<file path="config.mk">
export PLATFORM = ihp-sg13g2
export DESIGN_NAME = dcache_evict_buffer
export DESIGN_NICKNAME = d
export VERILOG_FILES = /design/src/rtl/dcache_evict_buffer.sv
export SDC_FILE = /design/constraint.sdc
export NUM_CORES = 1
export LEC_CHECK = 0
export ABC_AREA = 1
export BUFFER_PORTS_ARGS = -buffer_cell sg13g2_buf_4
export CAP_MARGIN = 20
export CORE_MARGIN = 20
export CORE_UTILIZATION = 48
export DETAILED_ROUTE_END_ITERATION = 8
export HOLD_SLACK_MARGIN = 0.02
export PLACE_DENSITY = 0.77
export RECOVER_POWER = 50
export SLEW_MARGIN = 30
export SYNTH_ARGS = -nofsm -noshare
export SYNTH_HDL_FRONTEND = slang
export SYNTH_SLANG_ARGS = --single-unit
</file>
<file path="constraint.sdc">
create_clock -name clk -period 1.15 [get_ports clk]
set_clock_uncertainty 0.05 [all_clocks]
set_input_delay 0.0575 -clock clk [delete_from_list [all_inputs] [get_ports clk]]
set_output_delay 0.0575 -clock clk [all_outputs]
set_load 0.02 [all_outputs]
</file>
<file path="src/rtl/dcache_evict_buffer.sv">
// Single-entry write-back eviction buffer between the dcache memory port and the arbiter.
// Lets a refill read overtake a dirty-line eviction, serves hits from the buffered line.
module dcache_evict_buffer #(
  parameter int unsigned ADDR_W   = 32,
  parameter int unsigned LINE_W   = 256,
  parameter int unsigned OFFSET_W = 5
) (
  input  logic              clk,
  input  logic              reset_n,
  input  logic [ADDR_W-1:0] dc_address,
  input  logic              dc_read,
  input  logic              dc_write,
  input  logic [LINE_W-1:0] dc_wdata,
  output logic [LINE_W-1:0] dc_rdata,
  output logic              dc_resp,
  output logic [ADDR_W-1:0] mem_address,
  output logic              mem_read,
  output logic              mem_write,
  output logic [LINE_W-1:0] mem_wdata,
  input  logic [LINE_W-1:0] mem_rdata,
  input  logic              mem_resp,
  output logic              buf_valid
);

  localparam int unsigned TagW = ADDR_W - OFFSET_W;

  typedef enum logic [1:0] {StIdle, StRead, StDrain, StResp} state_e;

  state_e state_q, state_d;

  logic              buf_valid_q, buf_valid_d;
  logic [TagW-1:0]   buf_tag_q, buf_tag_d;
  logic [LINE_W-1:0] buf_line_q, buf_line_d;
  logic [LINE_W-1:0] dc_rdata_q, dc_rdata_d;
  logic              dc_resp_q, dc_resp_d;
  logic [ADDR_W-1:0] mem_address_q, mem_address_d;
  logic              mem_read_q, mem_read_d;
  logic              mem_write_q, mem_write_d;
  logic [LINE_W-1:0] mem_wdata_q, mem_wdata_d;

  logic [TagW-1:0] req_tag;
  logic            hit;
  logic            unused_offset;

  assign req_tag       = dc_address[ADDR_W-1:OFFSET_W];
  assign hit           = buf_valid_q && (req_tag == buf_tag_q);
  assign unused_offset = ^dc_address[OFFSET_W-1:0];

  always_ff @(posedge clk or negedge reset_n) begin
    if (!reset_n) begin
      state_q <= StIdle;
    end else begin
      state_q <= state_d;
    end
  end

  // A read always wins over a pending drain so the refill reaches memory first.
  always_comb begin
    state_d = state_q;
    case (state_q)
      StIdle: begin
        if (dc_read) begin
          state_d = hit ? StResp : StRead;
        end else if (dc_write && !buf_valid_q) begin
          state_d = StResp;
        end else if (buf_valid_q) begin
          state_d = StDrain;
        end
      end
      StRead:  if (mem_resp) state_d = StResp;
      StDrain: if (mem_resp) state_d = StIdle;
      StResp:  state_d = StIdle;
      default: state_d = StIdle;
    endcase
  end

  // A write arriving while full is left pending; it is picked up in IDLE after the drain.
  always_comb begin
    buf_valid_d   = buf_valid_q;
    buf_tag_d     = buf_tag_q;
    buf_line_d    = buf_line_q;
    dc_rdata_d    = dc_rdata_q;
    dc_resp_d     = dc_resp_q;
    mem_address_d = mem_address_q;
    mem_read_d    = mem_read_q;
    mem_write_d   = mem_write_q;
    mem_wdata_d   = mem_wdata_q;
    case (state_q)
      StIdle: begin
        if (dc_read && hit) begin
          dc_rdata_d = buf_line_q;
          dc_resp_d  = 1'b1;
        end else if (dc_read) begin
          mem_read_d    = 1'b1;
          mem_address_d = {req_tag, {OFFSET_W{1'b0}}};
        end else if (dc_write && !buf_valid_q) begin
          buf_tag_d   = req_tag;
          buf_line_d  = dc_wdata;
          buf_valid_d = 1'b1;
          dc_resp_d   = 1'b1;
        end else if (buf_valid_q) begin
          mem_write_d   = 1'b1;
          mem_address_d = {buf_tag_q, {OFFSET_W{1'b0}}};
          mem_wdata_d   = buf_line_q;
        end
      end
      StRead: begin
        if (mem_resp) begin
          mem_read_d = 1'b0;
          dc_rdata_d = mem_rdata;
          dc_resp_d  = 1'b1;
        end
      end
      StDrain: begin
        if (mem_resp) begin
          mem_write_d = 1'b0;
          buf_valid_d = 1'b0;
        end
      end
      StResp: begin
        // Inputs ignored: the dcache is still holding the request just completed.
        dc_resp_d = 1'b0;
      end
      default: ;
    endcase
  end

  always_ff @(posedge clk or negedge reset_n) begin
    if (!reset_n) begin
      buf_valid_q   <= 1'b0;
      buf_tag_q     <= '0;
      buf_line_q    <= '0;
      dc_rdata_q    <= '0;
      dc_resp_q     <= 1'b0;
      mem_address_q <= '0;
      mem_read_q    <= 1'b0;
      mem_write_q   <= 1'b0;
      mem_wdata_q   <= '0;
    end else begin
      buf_valid_q   <= buf_valid_d;
      buf_tag_q     <= buf_tag_d;
      buf_line_q    <= buf_line_d;
      dc_rdata_q    <= dc_rdata_d;
      dc_resp_q     <= dc_resp_d;
      mem_address_q <= mem_address_d;
      mem_read_q    <= mem_read_d;
      mem_write_q   <= mem_write_d;
      mem_wdata_q   <= mem_wdata_d;
    end
  end

  assign dc_rdata    = dc_rdata_q;
  assign dc_resp     = dc_resp_q;
  assign mem_address = mem_address_q;
  assign mem_read    = mem_read_q;
  assign mem_write   = mem_write_q;
  assign mem_wdata   = mem_wdata_q;
  assign buf_valid   = buf_valid_q;

endmodule

</file>
<file path="ihp-sg13g2_excerpts/config.mk">
# Some lines of ihp-sg13g2/config.mk
# A value set with ?= is a default, which the design's own settings replace.
export DONT_USE_CELLS += \
sg13g2_lgcp_1 \
sg13g2_sighold \
sg13g2_slgcp_1 \
sg13g2_dfrbp_2
export IO_PLACER_V ?= Metal2
export IO_PLACER_H ?= Metal3
export CORE_MARGIN ?= 17.5
export PLACE_DENSITY ?= 0.65
export MIN_ROUTING_LAYER    ?= Metal2
export MAX_ROUTING_LAYER    ?= Metal5
</file>
<file path="ihp-sg13g2_excerpts/tech.lef">
# Some lines of ihp-sg13g2/lef/sg13g2_tech.lef
LAYER Metal2
  TYPE ROUTING ;
  DIRECTION VERTICAL ;
  PITCH 0.48 ;
  WIDTH 0.20 ;
END Metal2
LAYER Metal3
  TYPE ROUTING ;
  DIRECTION HORIZONTAL ;
  PITCH 0.42 ;
  WIDTH 0.20 ;
END Metal3
LAYER Metal4
  TYPE ROUTING ;
  DIRECTION VERTICAL ;
  PITCH 0.48 ;
  WIDTH 0.20 ;
END Metal4
LAYER Metal5
  TYPE ROUTING ;
  DIRECTION HORIZONTAL ;
  PITCH 0.42 ;
  WIDTH 0.20 ;
END Metal5
# Some lines of ihp-sg13g2/lef/sg13g2_stdcell.lef
SITE CoreSite
  CLASS CORE ;
  SIZE 0.48 BY 3.78 ;
END CoreSite
</file>
<file path="ihp-sg13g2_excerpts/setRC.tcl">
# Some lines of ihp-sg13g2/setRC.tcl
# Resistance in kohm and capacitance in pF, per um of wire. Final timing uses extracted values instead.
set_layer_rc -layer Metal2 -resistance 2.53519E-03 -capacitance 1.69121E-04
set_layer_rc -layer Metal3 -resistance 1.54329E-03 -capacitance 1.82832E-04
set_layer_rc -layer Metal4 -resistance 6.31424E-04 -capacitance 1.66454E-04
set_layer_rc -layer Metal5 -resistance 6.84051E-04 -capacitance 8.57431E-05
set_wire_rc -signal -resistance 2.07259E-03 -capacitance 1.73072E-04
set_wire_rc -clock -resistance 2.48603E-03 -capacitance 1.44812E-04
</file>
<file path="ihp-sg13g2_excerpts/cells.lib">
/* An excerpt, not the whole library; the values are those that the flow read. It holds, for a
   selection of cell families, the type with the most total area after synthesis of run 1. Some
   cells of the worst setup path after synthesis of run 1 are included. Delay tables are given for
   some arcs of that path. Everything else is left out. */
/* ihp-sg13g2/lib/sg13g2_stdcell_typ_1p20V_25C.lib */
library (sg13g2_stdcell_typ_1p20V_25C) {
  delay_model : table_lookup;
  capacitive_load_unit (1,pf);
  leakage_power_unit : "1pW";
  time_unit : "1ns";
  voltage_unit : "1V";
  input_threshold_pct_fall : 50;
  input_threshold_pct_rise : 50;
  nom_temperature : 25;
  nom_voltage : 1.2;
  output_threshold_pct_fall : 50;
  output_threshold_pct_rise : 50;
  slew_lower_threshold_pct_fall : 20;
  slew_lower_threshold_pct_rise : 20;
  slew_upper_threshold_pct_fall : 80;
  slew_upper_threshold_pct_rise : 80;
  operating_conditions (sg13g2_stdcell_typ_1p20V_25C) {
    process : 1;
    temperature : 25;
    voltage : 1.2;
  }
  lu_table_template (TIMING_DELAY_7x7ds1) {
    variable_1 : input_net_transition;
    variable_2 : total_output_net_capacitance;
  }
  cell (sg13g2_a21oi_1) {
    area : 9.072;
    cell_leakage_power : 114.477;
    pin (Y) {
      direction : "output";
      function : "!((A1*A2)+B1)";
    }
    pin (A1) {
      direction : "input";
      capacitance : 0.00301392;
      rise_capacitance : 0.00298592;
      fall_capacitance : 0.00304192;
    }
    pin (A2) {
      direction : "input";
      capacitance : 0.00304949;
      rise_capacitance : 0.00309582;
      fall_capacitance : 0.00300316;
    }
    pin (B1) {
      direction : "input";
      capacitance : 0.00287829;
      rise_capacitance : 0.0029488;
      fall_capacitance : 0.00280779;
    }
  }
  cell (sg13g2_buf_16) {
    area : 45.36;
    pin (X) {
      direction : "output";
      function : "A";
      timing () {
        related_pin : "A";
        timing_sense : positive_unate;
        timing_type : combinational;
        cell_fall (TIMING_DELAY_7x7ds1) {
          index_1 ("0.0186, 0.0966, 0.174, 0.3294, 0.6408, 1.263, 2.5074");
          index_2 ("0.001, 0.3744, 0.624, 1.0368, 1.728, 2.88, 4.8");
          values ( \
            "0.0631229, 0.12956, 0.165312, 0.223308, 0.320019, 0.480939, 0.749005", \
            "0.100157, 0.167888, 0.203552, 0.261638, 0.358405, 0.519348, 0.78702", \
            "0.124746, 0.194519, 0.230303, 0.288416, 0.385101, 0.546034, 0.813954", \
            "0.160312, 0.234926, 0.270804, 0.328902, 0.425571, 0.586231, 0.854067", \
            "0.208986, 0.292811, 0.329244, 0.386726, 0.482565, 0.643289, 0.910704", \
            "0.26891, 0.367907, 0.406347, 0.464199, 0.560185, 0.719694, 0.985989", \
            "0.346639, 0.465055, 0.50836, 0.569306, 0.66554, 0.826143, 1.0922" \
          );
        }
      }
    }
    pin (A) {
      direction : "input";
      capacitance : 0.0170499;
      rise_capacitance : 0.0173358;
      fall_capacitance : 0.016764;
    }
  }
  cell (sg13g2_dfrbpq_1) {
    area : 48.9888;
    cell_leakage_power : 510.516;
    pin (Q) {
      direction : "output";
      function : "IQ";
    }
    pin (CLK) {
      direction : "input";
      capacitance : 0.00276968;
      rise_capacitance : 0.00296935;
      fall_capacitance : 0.00253673;
    }
    pin (D) {
      direction : "input";
      capacitance : 0.00141962;
      rise_capacitance : 0.00140953;
      fall_capacitance : 0.00142972;
    }
    pin (RESET_B) {
      direction : "input";
      capacitance : 0.00508666;
      rise_capacitance : 0.00509659;
      fall_capacitance : 0.00507838;
    }
    ff (IQ,IQN) {
      clear : "RESET_B'";
      clocked_on : "CLK";
      next_state : "D";
    }
  }
  cell (sg13g2_nand2_1) {
    area : 7.2576;
    cell_leakage_power : 81.2456;
    pin (Y) {
      direction : "output";
      function : "!(A*B)";
    }
    pin (A) {
      direction : "input";
      capacitance : 0.00288593;
      rise_capacitance : 0.00292764;
      fall_capacitance : 0.00284422;
    }
    pin (B) {
      direction : "input";
      capacitance : 0.00297812;
      rise_capacitance : 0.00309603;
      fall_capacitance : 0.0028602;
    }
  }
  cell (sg13g2_nand2_2) {
    area : 10.8864;
    pin (Y) {
      direction : "output";
      function : "!(A*B)";
      timing () {
        related_pin : "B";
        timing_sense : negative_unate;
        timing_type : combinational;
        cell_fall (TIMING_DELAY_7x7ds1) {
          index_1 ("0.0186, 0.0966, 0.174, 0.3294, 0.6408, 1.263, 2.5074");
          index_2 ("0.001, 0.0468, 0.078, 0.1296, 0.216, 0.36, 0.6");
          values ( \
            "0.0335398, 0.133185, 0.199677, 0.309473, 0.493418, 0.799786, 1.31017", \
            "0.0573555, 0.170153, 0.237361, 0.347459, 0.53152, 0.838136, 1.34871", \
            "0.0707263, 0.201703, 0.271956, 0.383336, 0.567648, 0.874229, 1.38559", \
            "0.0874377, 0.253501, 0.332187, 0.450887, 0.638709, 0.946017, 1.45676", \
            "0.109149, 0.33448, 0.431088, 0.567201, 0.771483, 1.08904, 1.60204", \
            "0.141235, 0.454795, 0.580609, 0.752435, 0.993675, 1.34648, 1.8855", \
            "0.190172, 0.620193, 0.797667, 1.02807, 1.33693, 1.76615, 2.37824" \
          );
        }
      }
    }
    pin (A) {
      direction : "input";
      capacitance : 0.00559162;
      rise_capacitance : 0.00568422;
      fall_capacitance : 0.00549903;
    }
    pin (B) {
      direction : "input";
      capacitance : 0.00571313;
      rise_capacitance : 0.00595231;
      fall_capacitance : 0.00547395;
    }
  }
  cell (sg13g2_nor2_1) {
    area : 7.2576;
    cell_leakage_power : 82.9235;
    pin (Y) {
      direction : "output";
      function : "!(A+B)";
    }
    pin (A) {
      direction : "input";
      capacitance : 0.00304068;
      rise_capacitance : 0.00301218;
      fall_capacitance : 0.00306918;
    }
    pin (B) {
      direction : "input";
      capacitance : 0.00291906;
      rise_capacitance : 0.00299277;
      fall_capacitance : 0.00284534;
    }
  }
  cell (sg13g2_nor2_2) {
    area : 10.8864;
    pin (Y) {
      direction : "output";
      function : "!(A+B)";
      timing () {
        related_pin : "A";
        timing_sense : negative_unate;
        timing_type : combinational;
        cell_rise (TIMING_DELAY_7x7ds1) {
          index_1 ("0.0186, 0.0966, 0.174, 0.3294, 0.6408, 1.263, 2.5074");
          index_2 ("0.001, 0.0234, 0.039, 0.0648, 0.108, 0.18, 0.3");
          values ( \
            "0.0393946, 0.106203, 0.15156, 0.226241, 0.351065, 0.55913, 0.905332", \
            "0.0627281, 0.136898, 0.183051, 0.258155, 0.383367, 0.591488, 0.938075", \
            "0.0745904, 0.16073, 0.209575, 0.286174, 0.411712, 0.620061, 0.966714", \
            "0.0886413, 0.198483, 0.254663, 0.338018, 0.468399, 0.678387, 1.02547", \
            "0.103554, 0.253653, 0.325128, 0.424193, 0.570256, 0.792368, 1.14477", \
            "0.12346, 0.326083, 0.422011, 0.551189, 0.728166, 0.984079, 1.36435", \
            "0.151259, 0.4223, 0.551574, 0.725507, 0.961217, 1.27751, 1.72753" \
          );
        }
      }
    }
    pin (A) {
      direction : "input";
      capacitance : 0.00580332;
      rise_capacitance : 0.0057576;
      fall_capacitance : 0.00584904;
    }
    pin (B) {
      direction : "input";
      capacitance : 0.00560432;
      rise_capacitance : 0.00575112;
      fall_capacitance : 0.00545751;
    }
  }
  cell (sg13g2_o21ai_1) {
    area : 9.072;
    cell_leakage_power : 126.64;
    pin (Y) {
      direction : "output";
      function : "!((A1+A2)*B1)";
    }
    pin (A1) {
      direction : "input";
      capacitance : 0.00337155;
      rise_capacitance : 0.00346418;
      fall_capacitance : 0.00327892;
    }
    pin (A2) {
      direction : "input";
      capacitance : 0.0033406;
      rise_capacitance : 0.00352754;
      fall_capacitance : 0.00315366;
    }
    pin (B1) {
      direction : "input";
      capacitance : 0.00320963;
      rise_capacitance : 0.00329962;
      fall_capacitance : 0.00311964;
    }
  }
}
</file>
# --- Use of the excerpt's cells after synthesis of run 1 ---
synth_cells_by_type:
  columns: ["cell", "n", "area_um2"]
  rows:
  - ["dfrbpq_1", 828, 40562.7]
  - ["o21ai_1", 579, 5252.7]
  - ["a21oi_1", 537, 4871.7]
  - ["nand2_1", 619, 4492.5]
  - ["nor2_1", 574, 4165.9]
  - ["buf_16", 18, 816.5]
  - ["nor2_2", 16, 174.2]
  - ["nand2_2", 9, 98.0]
  - ["types not in the excerpt (17)", 602, 4712.0]
  - ["total", 3782, 65146.0]

# --- Cell delays on the worst setup path before layout of run 1 ---
# OpenSTA, ideal clock, no wires.
synth_path_start:
  path_type: "reg2reg"
  launch_clk_at_ns: 0.0000
synth_arcs:
  columns: ["cell", "pins", "edge_in_out", "input_transition_ns", "fanout", "output_load_pF", "cell_delay_ns"]
  rows:
  - ["dfrbpq_1", "CLK->Q", "rise->rise", 0.0000, 5, 0.0350, 0.2445]
  - ["nand2_2", "B->Y", "rise->fall", 0.1494, 2, 0.0089, 0.0881]
  - ["nor2_2", "A->Y", "fall->rise", 0.0529, 1, 0.0057, 0.0643]
  - ["nand2_2", "A->Y", "rise->fall", 0.0459, 1, 0.0058, 0.0465]
  - ["nor2_2", "A->Y", "fall->rise", 0.0392, 1, 0.0057, 0.0599]
  - ["nand2_2", "A->Y", "rise->fall", 0.0467, 1, 0.0055, 0.0458]
  - ["nor2_2", "B->Y", "fall->rise", 0.0341, 2, 0.0091, 0.0607]
  - ["nand2_2", "B->Y", "rise->fall", 0.0576, 2, 0.0083, 0.0625]
  - ["nand2_2", "A->Y", "fall->rise", 0.0436, 2, 0.0087, 0.0388]
  - ["nand2_2", "A->Y", "rise->fall", 0.0369, 1, 0.0084, 0.0498]
  - ["buf_8", "A->X", "fall->fall", 0.0448, 4, 0.0420, 0.0900]
  - ["buf_16", "A->X", "fall->fall", 0.0320, 10, 0.0619, 0.0803]
  - ["buf_16", "A->X", "fall->fall", 0.0279, 8, 0.1341, 0.0913]
  - ["buf_16", "A->X", "fall->fall", 0.0409, 10, 0.0328, 0.0794]
  - ["o21ai_1", "A1->Y", "fall->rise", 0.0229, 1, 0.0014, 0.0713]
synth_capture:
  t_arrival_ns: 1.1732
  t_required_ns: 0.9725
  setup_slack_ns: -0.2007

==> results of run 1 <==
worst paths after layout:
check	start	endpoint	slack [ns]
max	buf_tag_q[10]	dc_rdata[58]	-0.56
max reg2reg	buf_tag_q[10]	dc_rdata[58]	-0.56
min in group asynchronous	reset_n	mem_wdata[191]	0.36
min	dc_address[12]	mem_address[12]	0.14
max in group asynchronous	reset_n	mem_wdata[222]	-0.48
min reg2reg	mem_wdata[113]	mem_wdata[113]	0.24
repair_timing:
action / in CTS / in global routing
pin swaps: 41 / 99
endpoints found under the hold margin: 570 / 2
hold buffers: 541 / 4
setup buffers: 16 / 41
gates resized for setup: 112 / 218
endpoints found under the setup margin: 825 / 828
cloned: 0 / 0
cell usage after synthesis:
library cell / number
nor2_1: 574
nand2_1: 619
buf_1: 61
inv_2: 19
xnor2_1: 15
nor2_2: 16
inv_4: 2
nand2b_1: 1
buf_16: 18
nor2b_1: 1
buf_4: 53
buf_2: 120
nor3_1: 2
nand3b_1: 1
nand3_1: 6
nor2b_2: 1
nand2_2: 9
a21oi_1: 537
dfrbpq_1: 828
o21ai_1: 579
a22oi_1: 1
inv_1: 308
nand4_1: 1
tielo: 1
buf_8: 9
flip-flops by register name (all words and copies together) (netlist names):
register,count
mem_read,1
state_q,2
mem_write,1
mem_wdata,256
buf_valid,1
mem_address,27
dc_rdata,256
dc_resp,1
buf_tag_q,27
buf_line_q,256
report_power, final:
| group | internal, mW | switching, mW |
|---|---|---|
| Combinational | 26.9 | 33.2 |
| Sequential | 58.0 | 5.81 |
| Clock | 16.3 | 9.35 |
| Total | 101 | 48.4 |
routing by layer:
| metal | up-vias | wire length (um) |
|---|---|---|
| Metal3 | 3749 | 98700 |
| Metal4 | 165 | 35800 |
| Metal5 | - | 1680 |
| Metal1 | 17589 | - |
| Metal2 | 20466 | 125000 |
area by class of cell:
| class | count | area [um^2] |
|---|---|---|
| clock inverter | 1 | 10.9 |
| inverter | 329 | 1840 |
| multi-input combinational | 2363 | 19700 |
| timing repair buffer | 2471 | 35900 |
| sequential | 828 | 40600 |
| clock buffer | 129 | 5850 |
| tie | 5 | 36.3 |
| antenna | 1 | 5.44 |
| fill | 4299 | 29700 |
stage by stage:
step           area, um^2  hold slack, ns  setup slack (ns)  std cells  utilization
2_1_floorplan       65300           0.105            -0.140       3786            -
3_3_place_gp        86500           0.185            -0.337       5401        0.648
3_5_place_dp        86500           0.189            -0.407       5406        0.648
4_1_cts            103000          0.0325            -0.356       6093        0.768
5_1_grt            104000          0.0974            -0.643       6127        0.778
6_report           104000           0.145            -0.561       6127        0.778
worst reg2reg max path: cells and delay by family (launching register included):
| family | cells | stage delay (ns) |
|---|---|---|
| AOI/OAI and AO/OA | 1 | 0.17 |
| xor gates and xnor gates | 1 | 0.16 |
| buffers and inverters | 5 | 0.46 |
| DFF | 1 | 0.19 |
| and+or+nand+nor | 7 | 0.52 |
kinds of logic after synthesis:
group                  Yosys count  share of synthesized area
AO/OA/AOI/OAI                 1117                      0.156
XOR/XNOR                        15                    0.00334
buffers and inverters          590                     0.0793
flip-flops                     828                      0.623
other                            1                   0.000111
AND/OR/NAND/NOR               1231                      0.139
==> results.cfg, run 1 <==
[yosys]
yosysTopAreaCell = dfrbpq_1
synth_top_area_share = 0.623
syn_area_um2 = 65100
ys_ff_latch = 828
yosysWarnings = 1
syn_area_per_cell_um2 = 17.2
synth.distinct_cells = 25
ys_top_cells_by_area = dfrbpq_1, o21ai_1, a21oi_1, nand2_1, nor2_1
synthCells = 3782
ys_seq_area_frac = 0.623

[clocking]
clock-sinks = 828
clockBufferDepth = 3
h-tree-depth = 4
clkTransAtPathRegs_ns = 0.03
clock_latency_ns = 0.36
numCtsBuffers = 121
cts_root_buf = buf_16
cts_tree = done

[routing]
finalWirelength_um = 261000
drc_errors = 0
wl_per_cell_um = 42.7
via_count = 41969
ant_nets = 0
viasPerCell = 6.85
first_pass_iters = 5
drt_iter0_markers = 4786

[sta]
drv_fanout = 1
setup_viol = 1194
setup_tns_ns = -314.99
worstMarginPinSlew_ns = 0.345
max_freq_mhz = 584
setup_ws_ns = -0.561
fin_crit_ns = 1.71
rsz0062_at_grt = yes
slew_viol_final = 0
fin_crit_sh = 1.49
slew_headroom = 0.862
hold_viol_final = 0

[pwr]
leakage_nw = 3180
finalPower_mw = 150
power.density_nw_per_um2 = 1440
vdd_drop_max_mv = 57.1

[place]
io_buffers = 1086
hpwl_um = 161000
gp_congestion = 0.645

[floorplanning]
die_h_um = 408
nWellTaps = 0
io-pin-count = 1097
fp.coreArea_um2 = 134000
die_area_um2 = 167000
rows = 96
die_width_um = 408
initial_core_util = 0.488

[grt]
grt_overflow_total = 0
grt_pass1_wl_um = 336000
antenna_found_initial = 2
grt_pass1_vias = 37680
grt.metal4_usage = 0.0394
grt.total_usage = 0.181
global_route.usage.metal2 = 0.460
grt_max_degree = 17
busiest_layer = Metal2
grt_use_metal3 = 0.247

[layout]
areaGrowthSynthToFinish_pct = 59.5
final_cell_mix = buf_4, dfrbpq_1, o21ai_1, nor2_1, buf_1
fin_nets = 6668
final_common_cell = buf_4
layout-drive-gt1-share = 0.268

[critical_path]
cp.required_ns = 1.29
r2r.worst_path.cells = 14
cp_top_family = simple AND/OR/NAND/NOR gates
worst-path-buf-inv = 5
slowest_stage = dfrbpq_1
critPathKind = flop to flop
cpMostUsedCell = nand2_2
worst-path-stages = 14
crit_chain = xnor2_1, nand2_2, nor2_2, nand2_2, nor2_2, nand2_2, nand2_2, nand2_2, buf_16, buf_16, buf_2, buf_16, buf_16, o21ai_1
crit_fanout = 8
setup.worst_path.end_class = flop
slowest_delay_ns = 0.19
worstPathArrival_ns = 1.85
worstSetupStartpointType = flop

[run]
max_cap_viol_count = 0

[min_path]
hp-class = input port to flop
min_path_cells = 6

[run_status]
status = finished, violations left
violations = fanout limit, setup timing
Note: power is estimated with default switching activity, not from simulation.
==> run 2, diff against run 1 <==
Settings changed: PLACE_DENSITY 0.77 to 0.76, SLEW_MARGIN 30 to 10.
==> run 2 against run 1 <==
  * The run still ends with fanout limit, setup timing unresolved
  * Die area is the same
  * Fmax grew 4.5%
  * Total power shrank 5.9%
  * Core utilization shrank 1.5 points
  * Non-clock buffer count shrank 57
  * Combinational power shrank 13%
  * Sequential power shrank 0.8%
  * Critical path depth is the same
  * Count of clock-buffer cells in the layout is the same
==> results.cfg, run 2 (synthesis results as in run 1) <==
[run_status]
status = finished, violations left
violations = fanout limit, setup timing

[sta]
worstMarginPinSlew_ns = 0.452
setup_viol = 1426
max_freq_mhz = 611
rsz0062_at_grt = yes
setup_ws_ns = -0.487
slew_headroom = 0.820
hold_viol_final = 0
drv_fanout = 1
hold_ws_ns = 0.128
fin_crit_ns = 1.64
setup_tns_ns = -268.84
slew_viol_final = 0
fin_crit_sh = 1.42

[routing]
drc_errors = 0
via_count = 38978
wl_per_cell_um = 38.4
finalWirelength_um = 233000
drt_iter0_markers = 3605
ant_nets = 0
first_pass_iters = 5
viasPerCell = 6.42

[layout]
areaGrowthSynthToFinish_pct = 56.4
diodes = 0
instances_no_fill = 6069
final_common_cell = buf_4
utilization = 0.763
final.fill_count = 4678
layout-drive-gt1-share = 0.271
design_area_um2 = 102000
final_cell_mix = buf_4, dfrbpq_1, nand2_1, o21ai_1, nor2_1
fin_nets = 6611

[floorplanning]
die_area_um2 = 167000
fp.coreArea_um2 = 134000
die_width_um = 408
nWellTaps = 0
io-pin-count = 1097
initial_core_util = 0.488
rows = 96
die_h_um = 408

[critical_path]
worstPathArrival_ns = 1.80
critPathKind = flop to flop
setup.worst_path.end_class = flop
cp.required_ns = 1.31
crit_fanout = 8
worstSetupStartpointType = flop

[place]
gp_congestion = 0.658
place_area_um2 = 86400
hpwl_um = 159000
dp_slack_ns = -0.527
dpl.cell_count = 5383
io_buffers = 1086

[grt]
grt.total_usage = 0.171
grt_max_degree = 17
grt_overflow_total = 0
antenna_found_initial = 0
grt_pass1_vias = 37091
grt_pass1_wl_um = 322000

[clocking]
clock-sinks = 828
clock_latency_ns = 0.35
h-tree-depth = 4
clkTransAtPathRegs_ns = 0.03
cts_root_buf = buf_16
cts_tree = done
clockBufferDepth = 3
numCtsBuffers = 121

[pwr]
finalPower_mw = 141
leakage_nw = 3210
vdd_drop_max_mv = 36.6
power.density_nw_per_um2 = 1380

[min_path]
hp-class = input port to flop

[run]
max_cap_viol_count = 0
==> run 2: cell count changes in the layout (fill, tap and decap cells not counted), sizes merged <==
cell and change:
dlygate4sd3 -2, antennanp -1, buf -55
==> run 2: repair_timing <==
item / 4_1_cts / 5_1_grt
setup endpoints to repair: 816 / 828
endpoints found under the hold margin: 578 / 0
pin swaps: 20 / 81
hold buffers: 543 / 0
gates resized for setup: 56 / 76
setup buffers: 12 / 7
==> run 2: area by class of cell <==
| class | instances | area [um^2] | area share |
|---|---|---|---|
| sequential | 828 | 40600 | 0.398 |
| timing repair buffer | 2414 | 34100 | 0.334 |
| multi-input combinational | 2363 | 19500 | 0.192 |
| clock buffer | 129 | 5850 | 0.0574 |
| inverter | 329 | 1840 | 0.0180 |
| tie | 5 | 36.3 | 0.000356 |
| clock inverter | 1 | 10.9 | 0.000107 |
==> run 2: final timing paths <==
path | startpoint | endpoint | slack [ns] | depth (start not counted)
min in group asynchronous | reset_n | mem_wdata[190] | 0.53 | 3
min reg2reg | mem_wdata[65] | mem_wdata[65] | 0.24 | 2
max reg2reg | buf_tag_q[20] | dc_rdata[178] | -0.49 | 14
max | buf_tag_q[20] | dc_rdata[178] | -0.49 | 14
max in group asynchronous | reset_n | dc_rdata[18] | -0.33 | 5
min | dc_address[12] | mem_address[12] | 0.13 | 6
==> run 2: routing by layer <==
| layer | routed length (um) | global-route usage |
|---|---|---|
| Metal2 | 115000 | 0.430 |
| Metal3 | 92500 | 0.244 |
| Metal4 | 24400 | 0.0314 |
| Metal5 | 1240 | 0.00137 |
==> run 2: report_power, final <==
part | switching (mW) | internal [mW]
logic | 29.5 | 22.6
registers | 5.32 | 58.0
clock network | 9.10 | 16.3
==> run 2: worst max-delay path: stages, from the launching register on <==
cell and delay [ns]:
dfrbpq_2 0.18, xnor2_1 0.16, nand2_1 0.10, nor2_2 0.08
nand2_2 0.06, nor2_2 0.07, nand2_2 0.06, nand2_2 0.04
nand2_2 0.09, buf_8 0.11, buf_8 0.10, buf_16 0.08
buf_4 0.09, buf_8 0.09, o21ai_1 0.12
==> run 3, diff against run 2 <==
Settings changed: CORE_ASPECT_RATIO from default to 0.7.
==> run 3 against run 2 <==
  * The flow still finishes with violations (fanout limit, setup timing)
  * Die area is 0.28% higher
  * Sequential cell count stayed put
  * Fmax is 2.9% lower
  * Clock power hardly changed
  * Non-clock buffer count is 48 higher
  * Global-route usage hardly changed
  * Sequential power hardly changed
  * Core utilization is 1.2 points lower
  * Critical path depth is 1 higher
  * Largest power group unchanged
  * Hold slack worse by 0.12 ns
==> results.cfg, run 3 (synthesis results as in run 1) <==
[floorplanning]
die_area_um2 = 167000
rows = 80
fp.coreArea_um2 = 133000
die_width_um = 480
die_h_um = 348
io-pin-count = 1097
nWellTaps = 0
initial_core_util = 0.489

[critical_path]
crit_chain = xnor2_1, buf_2, nand2_2, nor2_2, nand2_2, nor2_2, nand2_2, nand2_2, nand2_2, buf_4, buf_16, buf_16, buf_16, buf_16, o21ai_1
setup.worst_path.end_class = flop
cp.required_ns = 1.28
slowest_delay_ns = 0.21
crit_fanout = 7
cp_top_family = buffers and inverters
r2r.worst_path.cells = 15
reg2reg_slack_ns = -0.54
timing.rr.end = dc_rdata[144]
worstSetupStartpointType = flop
worstPathArrival_ns = 1.81
rr_startpoint = buf_tag_q[10]
worst-path-buf-inv = 6
critPathKind = flop to flop
cpMostUsedCell = nand2_2
slowest_stage = o21ai_1

[grt]
grt_pass1_vias = 37509
grt.total_usage = 0.172
grt_overflow_total = 0
grt_pass1_wl_um = 325000
antenna_found_initial = 1
grt_max_degree = 17

[layout]
fin_nets = 6659
utilization = 0.751
final_common_cell = buf_4
areaGrowthSynthToFinish_pct = 53.4
layout-drive-gt1-share = 0.224
final_cell_mix = buf_4, dfrbpq_1, buf_1, nand2_1, o21ai_1

[sta]
setup_ws_ns = -0.536
max_freq_mhz = 593
slew_viol_final = 0
setup_viol = 1471
setup_tns_ns = -258.86
fin_crit_ns = 1.69
fin_crit_sh = 1.47
rsz0062_at_grt = yes
drv_fanout = 1
worstMarginPinSlew_ns = 0.373
slew_headroom = 0.851
hold_viol_final = 0

[min_path]
worstHoldStart = mem_resp
min_path_cells = 5
hp-class = input port to flop
min_to = mem_read

[pwr]
power.density_nw_per_um2 = 1390
leakage_nw = 3240
finalPower_mw = 139
vdd_drop_max_mv = 36.5

[routing]
finalWirelength_um = 238000
ant_nets = 0
drt_iter0_markers = 3807
drc_errors = 0
via_count = 39796
viasPerCell = 6.50
first_pass_iters = 5
wl_per_cell_um = 38.9

[clocking]
h-tree-depth = 4
clock-sinks = 828
cts_hold_buf = 542
clockBufferDepth = 3
numCtsBuffers = 121
clock_latency_ns = 0.36
clkTransAtPathRegs_ns = 0.03
cts_root_buf = buf_16
cts_tree = done

[place]
hpwl_um = 158000
gp_congestion = 0.607
dp_slack_ns = -0.624
io_buffers = 1086

[run]
max_cap_viol_count = 0

[run_status]
status = finished, violations left
violations = fanout limit, setup timing
run 3: changes by cell type in the layout (fill, tap and decap cells not counted):
cell,previous run,this run
buf_16,153,160
nor2_2,21,24
buf_2,111,152
dlygate4sd3_1,543,542
dfrbpq_2,7,4
antennanp,0,1
dfrbpq_1,821,824
buf_8,120,86
nor2_1,569,566
nand2_2,35,25
buf_1,440,756
buf_4,1176,895
nand2_1,593,603
run 3: per-stage QoR:
step	area, um^2	std cells	hold WS (ns)
final	99900	6118	0.00847
after detailed placement	85800	5393	0.188
after floorplan	65300	3786	0.105
after global placement	85700	5381	0.186
after global routing	99900	6118	-0.0259
after CTS	102000	6098	-0.0481
run 3: how the worst max path moves through the flow:
| stage | from | to | slack, ns | depth (start not counted) |
|---|---|---|---|---|
| after floorplan | buf_tag_q[11] | dc_rdata[105] | -0.14 | 14 |
| after global placement | buf_tag_q[10] | dc_rdata[7] | -0.47 | 12 |
| after detailed placement | buf_tag_q[10] | dc_rdata[149] | -0.62 | 13 |
| after CTS | buf_tag_q[9] | dc_rdata[209] | -0.41 | 13 |
| after global routing | buf_tag_q[17] | dc_rdata[18] | -0.73 | 15 |
| final | buf_tag_q[10] | dc_rdata[144] | -0.54 | 15 |
run 3: power by group:
part	internal, mW	switching (mW)
sequential	58.0	5.08
clock	16.3	9.17
combinational	20.5	30.4
run 3: final cells by class:
class | count | area, um^2
Clock inverter | 1 | 10.9
Antenna cell | 1 | 5.44
Multi-Input combinational cell | 2363 | 19500
Clock buffer | 129 | 5850
Inverter | 329 | 1840
Fill cell | 4773 | 33200
Sequential cell | 828 | 40600
Timing Repair Buffer | 2462 | 32100
Tie cell | 5 | 36.3
run 3: layer usage:
layer   part of all wire  global-route usage  wire [um]
Metal2              0.50               0.433     118000
Metal3              0.39               0.242      92500
Metal4              0.11              0.0330      26400
Metal5            0.0036            0.000870        861
run 3: what timing repair did:
action	CTS	global route
pin swaps	35	68
endpoints found under the setup margin	798	835
setup buffers	35	23
resized for setup	107	70
hold endpoints to repair	572	2
run 3: worst min-delay path: stages:
cell and delay (ns):
buf_4 0.07, nor2_1 0.05, buf_1 0.08, inv_1 0.05, a22oi_1 0.07
